**config.mk**
```make
export PLATFORM = asap7
export DESIGN_NAME = uart_cmd_responder_flat
export DESIGN_NICKNAME = d
export VERILOG_FILES = /design/src/rtl/uart_cmd_pkg.sv /design/src/rtl/uart_cmd_responder_if.sv /design/src/rtl/uart_cmd_decode.sv /design/src/rtl/uart_cmd_responder.sv /design/src/flat_wrapper.sv
export SDC_FILE = /design/constraint.sdc
export NUM_CORES = 1
export LEC_CHECK = 0
export ABC_AREA = 1
export BUFFER_PORTS_ARGS = -buffer_cell BUFx2_ASAP7_75t_R
export CORE_ASPECT_RATIO = 1.25
export CORE_MARGIN = 3
export CORE_UTILIZATION = 53
export CORNER = WC
export DETAILED_ROUTE_END_ITERATION = 16
export GPL_ROUTABILITY_DRIVEN = 0
export PLACE_DENSITY = 0.78
export SLEW_MARGIN = 25
export SYNTH_ARGS = -nofsm -noshare
export SYNTH_HDL_FRONTEND = slang
export SYNTH_HIERARCHICAL = 1
export SYNTH_MINIMUM_KEEP_SIZE = 0
export SYNTH_SLANG_ARGS = --single-unit
```
**constraint.sdc**
```tcl
# times in ps, capacitances in fF
create_clock -name clk -period 355 [get_ports clk]
set_input_delay 0 -clock clk [delete_from_list [all_inputs] [get_ports clk]]
set_output_delay 0 -clock clk [all_outputs]
set_load 5 [all_outputs]
```
**src/rtl/uart_cmd_pkg.sv**
```systemverilog
// uart_cmd_pkg: states, command codes, ASCII constants and response ROM
package uart_cmd_pkg;
  typedef enum logic [1:0] {S_IDLE, S_ECHO, S_EVAL, S_RESP} state_t;
  localparam logic [1:0] CMD_RUN = 2'd0, CMD_CLEAR = 2'd1, CMD_MODE = 2'd2, CMD_UP = 2'd3;
  localparam logic [7:0] ASCII_CR = 8'h0D, ASCII_LF = 8'h0A;
  localparam logic [3:0][7:0] RESP_OK = {ASCII_LF, ASCII_CR, 8'h4B, 8'h4F};
  localparam logic [3:0][7:0] RESP_ER = {ASCII_LF, ASCII_CR, 8'h52, 8'h45};
  function automatic logic [7:0] resp_byte(input logic err, input logic [1:0] idx);
    return err ? RESP_ER[idx] : RESP_OK[idx];
  endfunction
endpackage

```
**src/rtl/uart_cmd_responder_if.sv**
```systemverilog
// uart_cmd_responder_if: RX/TX FIFO handshake between responder (master) and uart_controller (slave)
interface uart_cmd_responder_if;
  logic [7:0] rx_data;
  logic       rx_empty;
  logic       rx_pop;
  logic       tx_full;
  logic       tx_push;
  logic [7:0] tx_push_data;
  modport master (input rx_data, rx_empty, tx_full, output rx_pop, tx_push, tx_push_data);
  modport slave (output rx_data, rx_empty, tx_full, input rx_pop, tx_push, tx_push_data);
endinterface

```
**src/rtl/uart_cmd_decode.sv**
```systemverilog
// uart_cmd_decode: case-insensitive command letter to {valid, code}
module uart_cmd_decode
  import uart_cmd_pkg::*;
(
  input  logic [7:0] ch,
  output logic       valid,
  output logic [1:0] code
);
  logic [7:0] up;
  // clearing bit 5 folds only the lowercase letter onto its uppercase form
  always_comb begin
    up = ch & 8'hDF;
    valid = up == "R" || up == "C" || up == "M" || up == "U";
    code = up == "C" ? CMD_CLEAR : up == "M" ? CMD_MODE : up == "U" ? CMD_UP : CMD_RUN;
  end
endmodule

```
**src/rtl/uart_cmd_responder.sv**
```systemverilog
// uart_cmd_responder: CR-terminated command lines to strobes plus OK/ER reply; UART_CMD_ECHO_EN echoes every byte
module uart_cmd_responder
  import uart_cmd_pkg::*;
#(
  parameter int LINE_MAX = 8,
  parameter int CNT_W    = 4
) (
  input  logic                 clk,
  input  logic                 rst,
  uart_cmd_responder_if.master fifo,
  output logic                 o_cmd_valid,
  output logic [1:0]           o_cmd_code,
  output logic                 o_busy
);
  localparam logic [CNT_W-1:0] LMAX = CNT_W'(LINE_MAX);
  state_t state_q, state_d;
  logic [7:0] byte_q, byte_d, char_q, char_d;
  logic [CNT_W-1:0] cnt_q, cnt_d;
  logic [1:0] idx_q, idx_d, code_q, code_d;
  logic err_q, err_d, valid_q, valid_d;
  logic dec_valid;
  logic [1:0] dec_code;
  uart_cmd_decode u_dec (.ch(char_q), .valid(dec_valid), .code(dec_code));
  // next state, line bookkeeping and FIFO handshakes
  always_comb begin
    state_d = state_q;
    byte_d = byte_q;
    char_d = char_q;
    cnt_d = cnt_q;
    idx_d = idx_q;
    err_d = err_q;
    valid_d = 1'b0;
    code_d = code_q;
    fifo.rx_pop = 1'b0;
    fifo.tx_push = 1'b0;
    fifo.tx_push_data = 8'h00;
    case (state_q)
      S_IDLE: begin
        fifo.rx_pop = !fifo.rx_empty;
        if (!fifo.rx_empty) begin
          byte_d = fifo.rx_data;
`ifdef UART_CMD_ECHO_EN
          state_d = S_ECHO;
`else
          state_d = S_EVAL;
`endif
        end
      end
`ifdef UART_CMD_ECHO_EN
      S_ECHO: begin
        fifo.tx_push = !fifo.tx_full;
        fifo.tx_push_data = byte_q;
        state_d = fifo.tx_full ? S_ECHO : S_EVAL;
      end
`endif
      S_EVAL: begin
        state_d = S_IDLE;
        if (byte_q == ASCII_CR) begin
          if (cnt_q != '0) begin
            valid_d = cnt_q == CNT_W'(1) && dec_valid;
            err_d = !valid_d;
            code_d = valid_d ? dec_code : code_q;
            state_d = S_RESP;
          end
        end else if (byte_q != ASCII_LF) begin
          char_d = cnt_q == '0 ? byte_q : char_q;
          cnt_d = cnt_q == LMAX ? cnt_q : cnt_q + 1'b1;
        end
      end
      S_RESP: begin
        fifo.tx_push = !fifo.tx_full;
        fifo.tx_push_data = resp_byte(err_q, idx_q);
        if (!fifo.tx_full) begin
          idx_d = idx_q + 2'd1;
          if (idx_q == 2'd3) begin
            cnt_d = '0;
            char_d = 8'h00;
            state_d = S_IDLE;
          end
        end
      end
      default: state_d = S_IDLE;
    endcase
  end
  // state and datapath registers
  always_ff @(posedge clk) begin
    if (rst) begin
      state_q <= S_IDLE;
      byte_q <= 8'h00;
      char_q <= 8'h00;
      cnt_q <= '0;
      idx_q <= 2'd0;
      err_q <= 1'b0;
      valid_q <= 1'b0;
      code_q <= 2'd0;
    end else begin
      state_q <= state_d;
      byte_q <= byte_d;
      char_q <= char_d;
      cnt_q <= cnt_d;
      idx_q <= idx_d;
      err_q <= err_d;
      valid_q <= valid_d;
      code_q <= code_d;
    end
  end
  assign o_cmd_valid = valid_q;
  assign o_cmd_code = code_q;
  assign o_busy = state_q != S_IDLE;
endmodule
```
**src/flat_wrapper.sv**
```systemverilog
// flat-port wrapper written by rule: the top's interface ports become plain ports
module uart_cmd_responder_flat import uart_cmd_pkg::*;
#(
  parameter int LINE_MAX = 8,
  parameter int CNT_W    = 4
)
  (clk, rst, o_cmd_valid, o_cmd_code, o_busy, fifo_rx_data, fifo_rx_empty, fifo_tx_full, fifo_rx_pop, fifo_tx_push, fifo_tx_push_data);
  uart_cmd_responder_if fifo_i ();
  input  logic clk;
  input  logic rst;
  output logic o_cmd_valid;
  output logic [1:0] o_cmd_code;
  output logic o_busy;
  input wire logic [$bits(fifo_i.rx_data)-1:0] fifo_rx_data;
  input wire logic [$bits(fifo_i.rx_empty)-1:0] fifo_rx_empty;
  input wire logic [$bits(fifo_i.tx_full)-1:0] fifo_tx_full;
  output wire logic [$bits(fifo_i.rx_pop)-1:0] fifo_rx_pop;
  output wire logic [$bits(fifo_i.tx_push)-1:0] fifo_tx_push;
  output wire logic [$bits(fifo_i.tx_push_data)-1:0] fifo_tx_push_data;
  assign fifo_i.rx_data = fifo_rx_data;
  assign fifo_i.rx_empty = fifo_rx_empty;
  assign fifo_i.tx_full = fifo_tx_full;
  assign fifo_rx_pop = fifo_i.rx_pop;
  assign fifo_tx_push = fifo_i.tx_push;
  assign fifo_tx_push_data = fifo_i.tx_push_data;
  uart_cmd_responder #(.LINE_MAX(LINE_MAX), .CNT_W(CNT_W)) u_core (.clk(clk), .rst(rst), .fifo(fifo_i), .o_cmd_valid(o_cmd_valid), .o_cmd_code(o_cmd_code), .o_busy(o_busy));
endmodule
```
; Yosys cells after proc, flatten, opt, wreduce, memory -nomap -nowiden
; Index checks and enable logic that the tools add are counted.
[classes]
n_addsub = 2
order_cmp = 1
eq_ne = 18
muxes = 29
n_bitwise = 5
n_reduce_logical = 20
[ops]
columns = op, count
row1 = 8-bit 2-to-1 mux, 9
row2 = 8-bit binary-select mux with 2-bit select, 2
row3 = "7-bit by 6-bit equality test with 1-bit output, second input constant", 4
row4 = 4-bit 2-to-1 mux, 5
row5 = 2-bit 2-to-1 mux, 8
row6 = 8-bit case mux with 2 select lines, 1
row7 = 6-bit AND reduction, 2
row8 = "8-bit by 4-bit equality test with 1-bit output, second input constant", 1
row9 = "2-bit inequality test, second input constant", 4
row10 = "8-bit by 4-bit inequality test with 1-bit output, second input constant", 1
row11 = 4-bit case mux with 2 select lines, 1
row12 = "2-bit equality test, second input constant", 3
row13 = "2-bit by 1-bit inequality test with 1-bit output, second input constant", 3
row14 = 2-bit case mux with 3 select lines, 1
row15 = 3-bit AND reduction, 2
row16 = 1-bit inverter, 5
row17 = "4-bit by 1-bit adder with 4-bit output, second input constant", 1
row18 = "4-bit by 1-bit equality test with 1-bit output, second input constant", 1
row19 = "4-bit equality test, second input constant", 1
row20 = 4-bit zero test, 1
row21 = 2-bit AND reduction, 2
row22 = 4-bit AND reduction, 1
row23 = 2-bit nonzero test, 2
row24 = 4-bit nonzero test, 1
row25 = 8 further kinds, 13
[totals]
register_bits = 28
inputBits = 12
out_inout_bits = 14
wordCells = 83

; Longest topological paths before layout
; Gate-level depths: netlist of run 1.
[depth]
word_depth = 6
mapped_depth = 11
mapped_depth_nobuf = 11

; Hierarchy
; The synthesis of run 1 kept the hierarchy.
[modules_own_cells]
columns = mod, n_inst, cells_per_inst, area_each_um2, seq_area_each_um2
row1 = uart_cmd_responder, 1, 216, 26.652, 8.165
row2 = uart_cmd_decode, 1, 26, 2.726, 0.000

; Worst setup path after synthesis of run 1
; OpenSTA, ideal clock, no wires.
[synth_path]
path_kind = reg-to-reg
start = reg u_core.char_q[2]
end = reg u_core.err_q
setup_time_ps = 28.3
t_arrival_ps = 357.3
path_slack_ps = -30.6
stages_incl_launch_ff = 11
cell_sequence = DFFHQNx1 INVx1 NOR2x1 NAND2x1 NOR2x1 NOR2x1 NAND2x2 NAND3x1 INVx1 NOR2x1 OA21x2
[synth_via]
elab_chain_len = 6
[synth_lines]
columns = item, line_no
row1 = start: declaration, uart_cmd_responder.sv:17  ; logic [7:0] byte_q, byte_d, char_q, char_d;
row2 = start signal: assignment, uart_cmd_responder.sv:99  ; char_q <= char_d;
row3 = 7-bit by 6-bit equality test with 1-bit output, uart_cmd_decode.sv:13  ; valid = up == "R" || up == "C" || up == "M" || up == "U";
row4 = 1-bit logical OR (2 in series), uart_cmd_decode.sv:13
row5 = 1-bit logical OR (*), uart_cmd_decode.sv:13
row6 = net u_core.dec_valid, uart_cmd_responder.sv:21  ; logic dec_valid;
row7 = 1-bit logical AND (*), uart_cmd_responder.sv:60  ; valid_d = cnt_q == CNT_W'(1) && dec_valid;
row8 = 1-bit zero test (*), uart_cmd_responder.sv:61  ; err_d = !valid_d;
row9 = end signal: assignment, uart_cmd_responder.sv:102  ; err_q <= err_d;
row10 = end: declaration, uart_cmd_responder.sv:20  ; logic err_q, err_d, valid_q, valid_d;
; The timed path passes the listed nets; every way through them passes the cells marked *.
; A chain may end at the register's enable or synchronous reset.

; Worst setup path after layout of run 1
[layout_path]
start = reg u_core.state_q[0]
end = out fifo_tx_push_data[1]
[layout_via]
elab_chain_len = 2
[layout_lines]
columns = item, line_no
row1 = start: declaration, uart_cmd_responder.sv:16  ; state_t state_q, state_d;
row2 = start signal: assignment, uart_cmd_responder.sv:97  ; state_q <= state_d;
row3 = 2-bit equality test, uart_cmd_responder.sv:37  ; case (state_q)
row4 = 8-bit 2-to-1 mux, uart_cmd_responder.sv:37
row5 = end: declaration, flat_wrapper.sv:19  ; output wire logic [$bits(fifo_i.tx_push_data)-1:0] fifo_tx_push_data;
; No other way between the ends.

==> impl_metrics.toml, run 1 <==
[synthesis]
syn_inst = 236
yosysWarnings = 34
syn_area_um2 = 28.6
syn_area_per_cell_um2 = 0.121

[cells_and_area]
final_nets = 305
area_delta_synth_final_pct = 21.9
seq_area_um2 = 7.89
insertedDiodeCount = 0
drive_gt1_frac = 0.466
final_common_cell = "BUFx2"
n_fill_cell = 268
multi_input_area_um2 = 17.0
layout_common_cells = "BUFx2 (58), NOR2x1 (27), DFFHQNx1 (26)"

[clock_tree]
clkSlewWorstSetupHoldPaths_ps = 72
cts_made_buffers = 3
clock-sinks = 27
cts_tree = "done"
cts_max_path_buffers = 2
clock_latency_ps = 77
root_buffer = "BUFx2"
cts_max_level = 1

[power_and_ir_drop]
vdd.ir_drop.worst_mv = 1.46
power_mw = 0.146
powerDensity_nw_per_um2 = 4180
p_leak_nw = 465

[placement]
place_hpwl_um = 388
numPortBuffers = 23

[hold_path]
worstHoldStart = "rst"
min_path_type = "primary input to flip-flop"
hold_end = "u_core/char_q[7]$_SDFFE_PP0P_"
min_path_cells = 4

[job]
drv_cap = 0

[global_route]
grt_max_degree = 16
grt_pass1_vias = 1875
grt-ovfl-total = 0
grt_pass1_wl_um = 794
track_usage = 0.0332

[worst_setup_path]
criticalPathCategory = "flip-flop to primary output"
crit_chain = "BUFx3, NOR2x2, AND2x4, AO32x1, BUFx3"
r2r_end = "u_core/err_q$_SDFFE_PP0P_"
worst-path-max-fanout = 4
cp.required_ps = 355
path_buf_inv = 2
cp_top_family = "flip-flops"
cpPeakStageDelay_ps = 107
end_kind = "primary output"
worstPathArrival_ps = 371
rrSetupSlack_ps = -6
crit_path_top_delay_cell = "DFFHQNx1"
reg2reg_from = "u_core/char_q[0]$_SDFFE_PP0P_"
cp_common_cell = "BUFx3"
startpoint_type = "flip-flop"
ff2ff_path_depth = 11

[drt]
viasPerCell = 5.37
drt-pass1-iter-count = 3
antenna_left = 0
drt_iter0_markers = 16
drc = 0
routed-via-count = 1878
routed_wl_um = 463
wl_per_cell_um = 1.32

[floorplan]
num_rows = 29
die_w_um = 12.6
io_pins = 26
start_util = 0.558
core_area_um2 = 51.2
dieHeight_um = 14.2
dieArea_um2 = 179

[timing]
setup_tns_ps = -48.9
setup_ws_ps = -16.4
period_share = 1.05
finalSetupViolations = 7
worstMarginPinSlew_ps = 130
fmax_mhz = 2690
min_period_ps = 371
whs_ps = 12.8
maxSlewHeadroom = 0.593
slew_violations = 0
finalClockSkew_ps = 9.96
report.final.hold_viol_count = 0
rsz0062_at_grt = "true"

[run_status]
violations = "negative setup slack"
outcome = "complete, but fails checks"
## how the worst max path moves through the flow
stage / startpoint / endpoint / cells after the start
floorplan: u_core/char_q[7]$_SDFFE_PP0P_ / u_core/err_q$_SDFFE_PP0P_ / 10
CTS: u_core/state_q[0]$_SDFFE_PP0P_ / fifo_tx_push_data[1] / 5
global route: u_core/state_q[0]$_SDFFE_PP0P_ / fifo_tx_push_data[1] / 5
finish: u_core/state_q[0]$_SDFFE_PP0P_ / fifo_tx_push_data[1] / 5
global placement: u_core/char_q[7]$_SDFFE_PP0P_ / u_core/err_q$_SDFFE_PP0P_ / 10
detailed placement: u_core/char_q[7]$_SDFFE_PP0P_ / u_core/err_q$_SDFFE_PP0P_ / 10
## timing repair
action | CTS | global route
hold buffers | 10 | 0
resized for setup | 19 | 5
pin swaps | 10 | 10
cloned | 1 | 0
endpoints found under the setup margin | 18 | 21
endpoints found under the hold margin | 26 | 0
setup buffers | 6 | 5
## routing by layer
metal,GRT usage,part of all wire,wire length (um)
M2,0.0541,0.32,149
M3,0.0785,0.54,251
M4,0.0183,0.10,47
M5,0.00890,0.030,14
M6,0,0,0
M7,0,0,0
## metrics by stage
stage / cell area [um^2] / std cells / setup WS (ps) / util
after floorplan: 28.8 / 237 / -12.7 / -
after global placement: 32.3 / 324 / -2.51 / 0.630
after detailed placement: 32.3 / 324 / -10.4 / 0.630
after CTS: 34.4 / 345 / -18.0 / 0.672
after global routing: 34.8 / 350 / -29.3 / 0.681
final: 34.8 / 350 / -16.4 / 0.681
## sequential cells by signal, indices dropped and copies added, names as in the netlist
name / count
u_core/byte_q: 8
u_core/char_q: 7
u_core/cnt_q: 4
u_core/idx_q: 2
u_core/o_cmd_code: 2
u_core/state_q: 2
u_core/err_q: 1
u_core/o_cmd_valid: 1
## worst register-to-register path: stages, from the launching register on
cell	delay, ps
DFFHQNx1	92
INVx2	23
INVx2	19
NOR2x2	20
NAND2x1	26
NOR2x1	25
NOR2x2	23
NAND2x2	19
NAND3x2	27
INVx2	19
NOR2x1	18
OA21x2	33
## power breakdown
part           switching (mW)  total (mW)  internal, mW  leakage [nW]
Combinational          0.0179      0.0326        0.0143           386
Clock                  0.0206      0.0368        0.0161          7.07
Sequential            0.00233      0.0763        0.0739          71.6
## final cells by class
class,instances,share of cell area
clock buffer,4,0.0121
inverter,40,0.0590
multi-input combinational,148,0.489
sequential,27,0.227
tap,58,0.0486
tie,2,0.00251
timing repair buffer,71,0.162
Power figures use the tool's default switching activity.
==> run 2, diff against run 1 <==
CORE_UTILIZATION = 52   (was 53)
PLACE_DENSITY = 0.77   (was 0.78)
SYNTH_HIERARCHICAL = not set   (was 1)
SYNTH_MINIMUM_KEEP_SIZE = not set   (was 0)
==> run 2 against run 1 <==
Highest routed layer unchanged; the flow still finishes with violations (negative setup slack); largest power group unchanged; combinational power rose by 14%; critical path type unchanged; global-route usage rose by 0.21 points; total power rose by 14%; setup slack improved by 1.4 ps; register-to-register slack got worse by 9 ps; sequential power rose by 1%; sequential cell count did not move.
==> impl_metrics.toml, run 2 <==
[run_status]
outcome = "complete, but fails checks"
violations = "negative setup slack"

[timing]
report.final.hold_viol_count = 0
maxSlewHeadroom = 0.485
period_share = 1.04
finalClockSkew_ps = 9.42
whs_ps = 7.70
rsz0062_at_grt = "true"
fmax_mhz = 2700
min_period_ps = 370
finalSetupViolations = 15
setup_ws_ps = -15.0
worstMarginPinSlew_ps = 165
slew_violations = 0

[job]
drv_cap = 0

[synthesis]
yosysTopAreaCellShare = 0.308
synthDistinctLibCells = 25
async_flop_share = 0
yosysMostFrequentCell = "INVx1"
synth_seq_cells = 27
ys.flop_type = "DFFHQNx1"
synthTopCellsByCount = "INVx1 (34), NAND2x1 (28), DFFHQNx1 (27)"
ys_top_cells_by_area = "DFFHQNx1 (31%), NAND2x1 (9.6%), NAND3x1 (8.8%)"
yosysWarnings = 1
yosysTopAreaCell = "DFFHQNx1"
syn_inst = 220
yosysSeqAreaShare = 0.308
syn_area_um2 = 25.5
syn_area_per_cell_um2 = 0.116

[drt]
drt-pass1-iter-count = 4
viasPerCell = 5.58
drt_iter0_markers = 20
antenna_left = 0
routed-via-count = 1875
drc = 0
wl_per_cell_um = 1.45
routed_wl_um = 488

[floorplan]
dieHeight_um = 13.8
core_area_um2 = 46.9
dieArea_um2 = 170
die_w_um = 12.3
num_rows = 28
start_util = 0.544
io_pins = 26

[placement]
place_hpwl_um = 376
place_area_um2 = 29.7
numPortBuffers = 23

[worst_setup_path]
cp_common_cell = "BUFx6f"
cpPeakStageDelay_ps = 96
worst-path-max-fanout = 5
crit_chain = "BUFx3, NOR2x2, BUFx6f, AND2x4, AO22x2, BUFx6f"
crit_path_top_delay_cell = "DFFHQNx1"
worstPathArrival_ps = 370
end_kind = "primary output"
criticalPathCategory = "flip-flop to primary output"
cp.required_ps = 355
startpoint_type = "flip-flop"

[cells_and_area]
layout_common_cells = "BUFx2 (52), INVx1 (32), DFFHQNx1 (27)"
regMostFlops = "u_core.byte_q"
area_delta_synth_final_pct = 29.9
insertedDiodeCount = 0
n_fill_cell = 240
top_regs = "u_core.byte_q (8), u_core.char_q (7), u_core.cnt_q (4)"
finish.instance_area_um2 = 33.2
final_common_cell = "BUFx2"
final_nets = 293
drive_gt1_frac = 0.411
largest_reg_flops = 8
post-route-util = 0.707

[global_route]
track_usage = 0.0353
grt_pass1_vias = 1865
grt_pass1_wl_um = 793
grt-ovfl-total = 0
grt_max_degree = 17

[power_and_ir_drop]
powerDensity_nw_per_um2 = 5020
p_leak_nw = 458
vdd.ir_drop.worst_mv = 1.81

[hold_path]
min_path_type = "primary input to flip-flop"

[clock_tree]
cts_tree = "done"
root_buffer = "BUFx2"
cts_max_path_buffers = 2
cts_max_level = 1
clock_latency_ps = 80
cts_made_buffers = 3
clkSlewWorstSetupHoldPaths_ps = 74
clock-sinks = 27
## run 2: cell types whose count changed in the layout (fill, tap and decap cells not counted), moves of 6 or more
| cell | previous run | this run |
|---|---|---|
| BUFx2 | 58 | 52 |
| INVx1 | 25 | 32 |
| INVx2 | 13 | 1 |
| NAND2x1 | 10 | 26 |
| NAND2x2 | 10 | 3 |
| OAI21x1 | 16 | 1 |
## run 2: what timing repair did
item	in CTS	in global routing
setup buffers	7	3
hold buffers	13	0
endpoints found under the setup margin	19	25
hold endpoints to repair	24	0
gates resized for setup	20	14
pin swaps	16	11
gates cloned	0	0
## run 2: power by group
part           switching, mW  leakage, nW  total, mW  internal, mW
logic                 0.0201          374     0.0373        0.0168
clock network         0.0227         12.7     0.0517        0.0290
registers            0.00233         71.2     0.0774        0.0750
total                 0.0451          458      0.166         0.121
## run 2: metal layers
layer	global-route usage	up-vias	wire (um)
M5	0.0136	0	15
M7	0	-	0
M4	0.0176	17	49
M6	0	0	0
M2	0.0590	985	161
M3	0.0798	66	263
M1	-	807	-
## run 2: kinds of logic after synthesis
kind of cell    share of synthesized area
buf+inv                             0.110
compound gates                      0.175
other cells                       0.00171
flops                               0.308
simple gates                        0.405
## run 2: critical path, delay by kind of cell, from the launching register on
kind | cells | cell delay [ps]
buffers and inverters | 3 | 102
flip-flops | 1 | 96
AND/OR/NAND/NOR | 2 | 51
AO/OA/AOI/OAI | 1 | 41
## run 2: metrics by stage
step	setup slack [ps]	total power, mW	setup TNS, ps	cells
after floorplan	-29.5	0.108	-249	221
after global placement	-14.8	0.113	-93.5	309
after detailed placement	-22.4	0.113	-175	309
after CTS	-18.1	0.166	-199	333
after global routing	-28.3	0.171	-393	336
final	-15.0	0.166	-170	336
## run 2: cell type report
type                       count  area, um^2  area share
multi-input combinational    140        15.3       0.460
sequential                    27        7.87       0.237
timing repair buffer          72        6.05       0.182
tap                           56        1.63      0.0492
inverter                      35        1.60      0.0484
clock buffer                   4       0.656      0.0198
tie                            2      0.0875     0.00264
## run 2: path summary, 6_finish.rpt
kind | start | end | slack (ps) | depth (start not counted)
setup / recovery | u_core.state_q[0]$_SDFFE_PP0P_ | fifo_tx_push_data[1] | -15 | 6
hold reg to reg | u_core.o_cmd_code[0]$_SDFFE_PP0P_ | u_core.o_cmd_code[0]$_SDFFE_PP0P_ | 93 | 3
setup reg to reg | u_core.state_q[1]$_SDFFE_PP0P_ | u_core.char_q[3]$_SDFFE_PP0P_ | -14 | 8
hold / removal | fifo_tx_full | u_core.state_q[0]$_SDFFE_PP0P_ | 8 | 5
==> run 3, diff against run 2 <==
PLACE_DENSITY = 0.87   (was 0.77)
==> run 3 against run 2 <==
The run still ends with negative setup slack unresolved; sequential power about the same; utilization is 0.68 points higher; total power shrank 7.1%; design area grew 0.97%; clock power shrank 27%; via count rose by 2.3%; setup slack worse by 4.8 ps; critical path type is now flip-flop to flip-flop.
==> impl_metrics.toml, run 3 (synthesis gave the netlist of run 2 again) <==
[timing]
rsz0062_at_grt = "true"
finalSetupViolations = 18
period_share = 1.06
slew_violations = 0
fmax_mhz = 2670
maxSlewHeadroom = 0.512
min_period_ps = 375
worstMarginPinSlew_ps = 156
report.final.hold_viol_count = 0
finalClockSkew_ps = 7.37
setup_tns_ps = -241
setup_ws_ps = -19.8

[worst_setup_path]
cpPeakStageDelay_ps = 96
criticalPathCategory = "flip-flop to flip-flop"
cp.depth = 9
cp.required_ps = 417
ff2ff_path_depth = 9
cp_top_family = "flip-flops"
rrSetupSlack_ps = -20
end_kind = "flip-flop"
worst-path-max-fanout = 6
startpoint_type = "flip-flop"
crit_path_top_delay_cell = "DFFHQNx1"
cp_common_cell = "NOR2x2"
worstPathArrival_ps = 437
path_buf_inv = 3
crit_chain = "BUFx3, NOR2x2, AND2x4, INVx3, OA21x2, NOR2x2, BUFx6f, AO21x1, AOI21x1"

[clock_tree]
clkSlewWorstSetupHoldPaths_ps = 72
cts_made_buffers = 3
cts_max_path_buffers = 2
root_buffer = "BUFx2"
cts_tree = "done"
clock_latency_ps = 77
clock-sinks = 27
cts_max_level = 1

[floorplan]
dieArea_um2 = 170
core_area_um2 = 46.9
num_rows = 28
dieHeight_um = 13.8
start_util = 0.544
io_pins = 26
die_w_um = 12.3

[global_route]
grt_max_degree = 16
track_usage = 0.0369
grt_pass1_wl_um = 831
grt_pass1_vias = 1878
grt-ovfl-total = 0

[drt]
drt_iter0_markers = 36
wl_per_cell_um = 1.58
routed-via-count = 1918
drt-pass1-iter-count = 5
viasPerCell = 5.59
routed_wl_um = 541
drc = 0
antenna_left = 0

[placement]
place_ws_ps = -17.1
place_area_um2 = 29.7
place_hpwl_um = 389
numPortBuffers = 23

[power_and_ir_drop]
powerDensity_nw_per_um2 = 4620
power_frac_seq = 0.499
p_int_mw = 0.109
switching_share = 0.290
p_leak_nw = 463
pwr-share-clk = 0.243
switchingPower_mw = 0.0448
vdd.ir_drop.worst_mv = 1.87
pwr-share-comb = 0.258

[hold_path]
min_path_cells = 4
min_path_type = "primary input to flip-flop"

[run_status]
violations = "negative setup slack"
outcome = "complete, but fails checks"

[job]
drv_cap = 0

[cells_and_area]
final_nets = 300
finish.instance_area_um2 = 33.5
final_common_cell = "BUFx2"
drive_gt1_frac = 0.429
post-route-util = 0.713
insertedDiodeCount = 0
regMostFlops = "u_core.byte_q"
layout_common_cells = "BUFx2 (61), INVx1 (30), NAND2x1 (27), DFFHQNx1 (27), NOR2x1 (24)"
top_regs = "u_core.byte_q (8), u_core.char_q (7), u_core.cnt_q (4)"
area_delta_synth_final_pct = 31.1
n_fill_cell = 174
largest_reg_flops = 8
## run 3: cell count changes in the layout (fill, tap and decap cells not counted)
cell | before | now
NAND2x2 | 3 | 2
INVx1 | 32 | 30
NAND2x1 | 26 | 27
BUFx3 | 15 | 11
BUFx2 | 52 | 61
BUFx10 | 0 | 1
INVx3 | 2 | 1
INVx2 | 1 | 3
BUFx4f | 0 | 1
BUFx6f | 8 | 9
INVx4 | 0 | 1
BUFx24 | 1 | 0
## run 3: worst paths after layout
kind                                     startpoint                                 to
hold reg to reg   u_core.o_cmd_code[0]$_SDFFE_PP0P_  u_core.o_cmd_code[0]$_SDFFE_PP0P_
hold / removal                      fifo_rx_data[3]      u_core.byte_q[3]$_SDFFE_PP0P_
setup / recovery     u_core.state_q[1]$_SDFFE_PP0P_      u_core.char_q[6]$_SDFFE_PP0P_
setup reg to reg     u_core.state_q[1]$_SDFFE_PP0P_      u_core.char_q[6]$_SDFFE_PP0P_
## run 3: timing repair
action | 4_1_cts | 5_1_grt
resized for setup | 27 | 8
hold buffers | 14 | 0
setup buffers | 9 | 7
hold endpoints to repair | 23 | 0
pin swaps | 17 | 12
endpoints found under the setup margin | 19 | 23
## run 3: power groups by stage
stage / Sequential (mW) / Combinational [mW] / Clock (mW)
after floorplan: 0.0809 / 0.0270 / 0
after global placement: 0.0800 / 0.0329 / 0
after detailed placement: 0.0801 / 0.0334 / 0
after CTS: 0.0771 / 0.0381 / 0.0376
after global routing: 0.0774 / 0.0416 / 0.0395
final: 0.0772 / 0.0398 / 0.0376
## run 3: layout make-up
type | count | area [um^2] | area share
clock buffers | 4 | 0.423 | 0.0126
inverters | 35 | 1.65 | 0.0492
multi-input cells | 140 | 15.2 | 0.454
flip-flops and latches | 27 | 7.87 | 0.235
well taps | 56 | 1.63 | 0.0488
tie cells | 2 | 0.0875 | 0.00261
repair buffers | 79 | 6.62 | 0.198
## run 3: metrics by stage
step | hold slack [ps] | cells | power (mW)
global route | 10.4 | 343 | 0.159
floorplan | 17.2 | 221 | 0.108
global placement | 50.3 | 309 | 0.113
finish | 13.1 | 343 | 0.155
detailed placement | 51.0 | 309 | 0.113
CTS | 11.8 | 336 | 0.153
## run 3: worst min-delay path: stages
cell	delay (ps)
BUFx2	19
BUFx2	22
OR3x1	19
OA211x2	32
## run 3: layer usage
metal	routed length, um	vias to the layer above	GRT usage
M6	0	0	0
M1	-	821	-
M7	0	-	0
M2	156	1002	0.0606
M4	58	18	0.0165
M5	16	0	0.0117
M3	309	77	0.0874
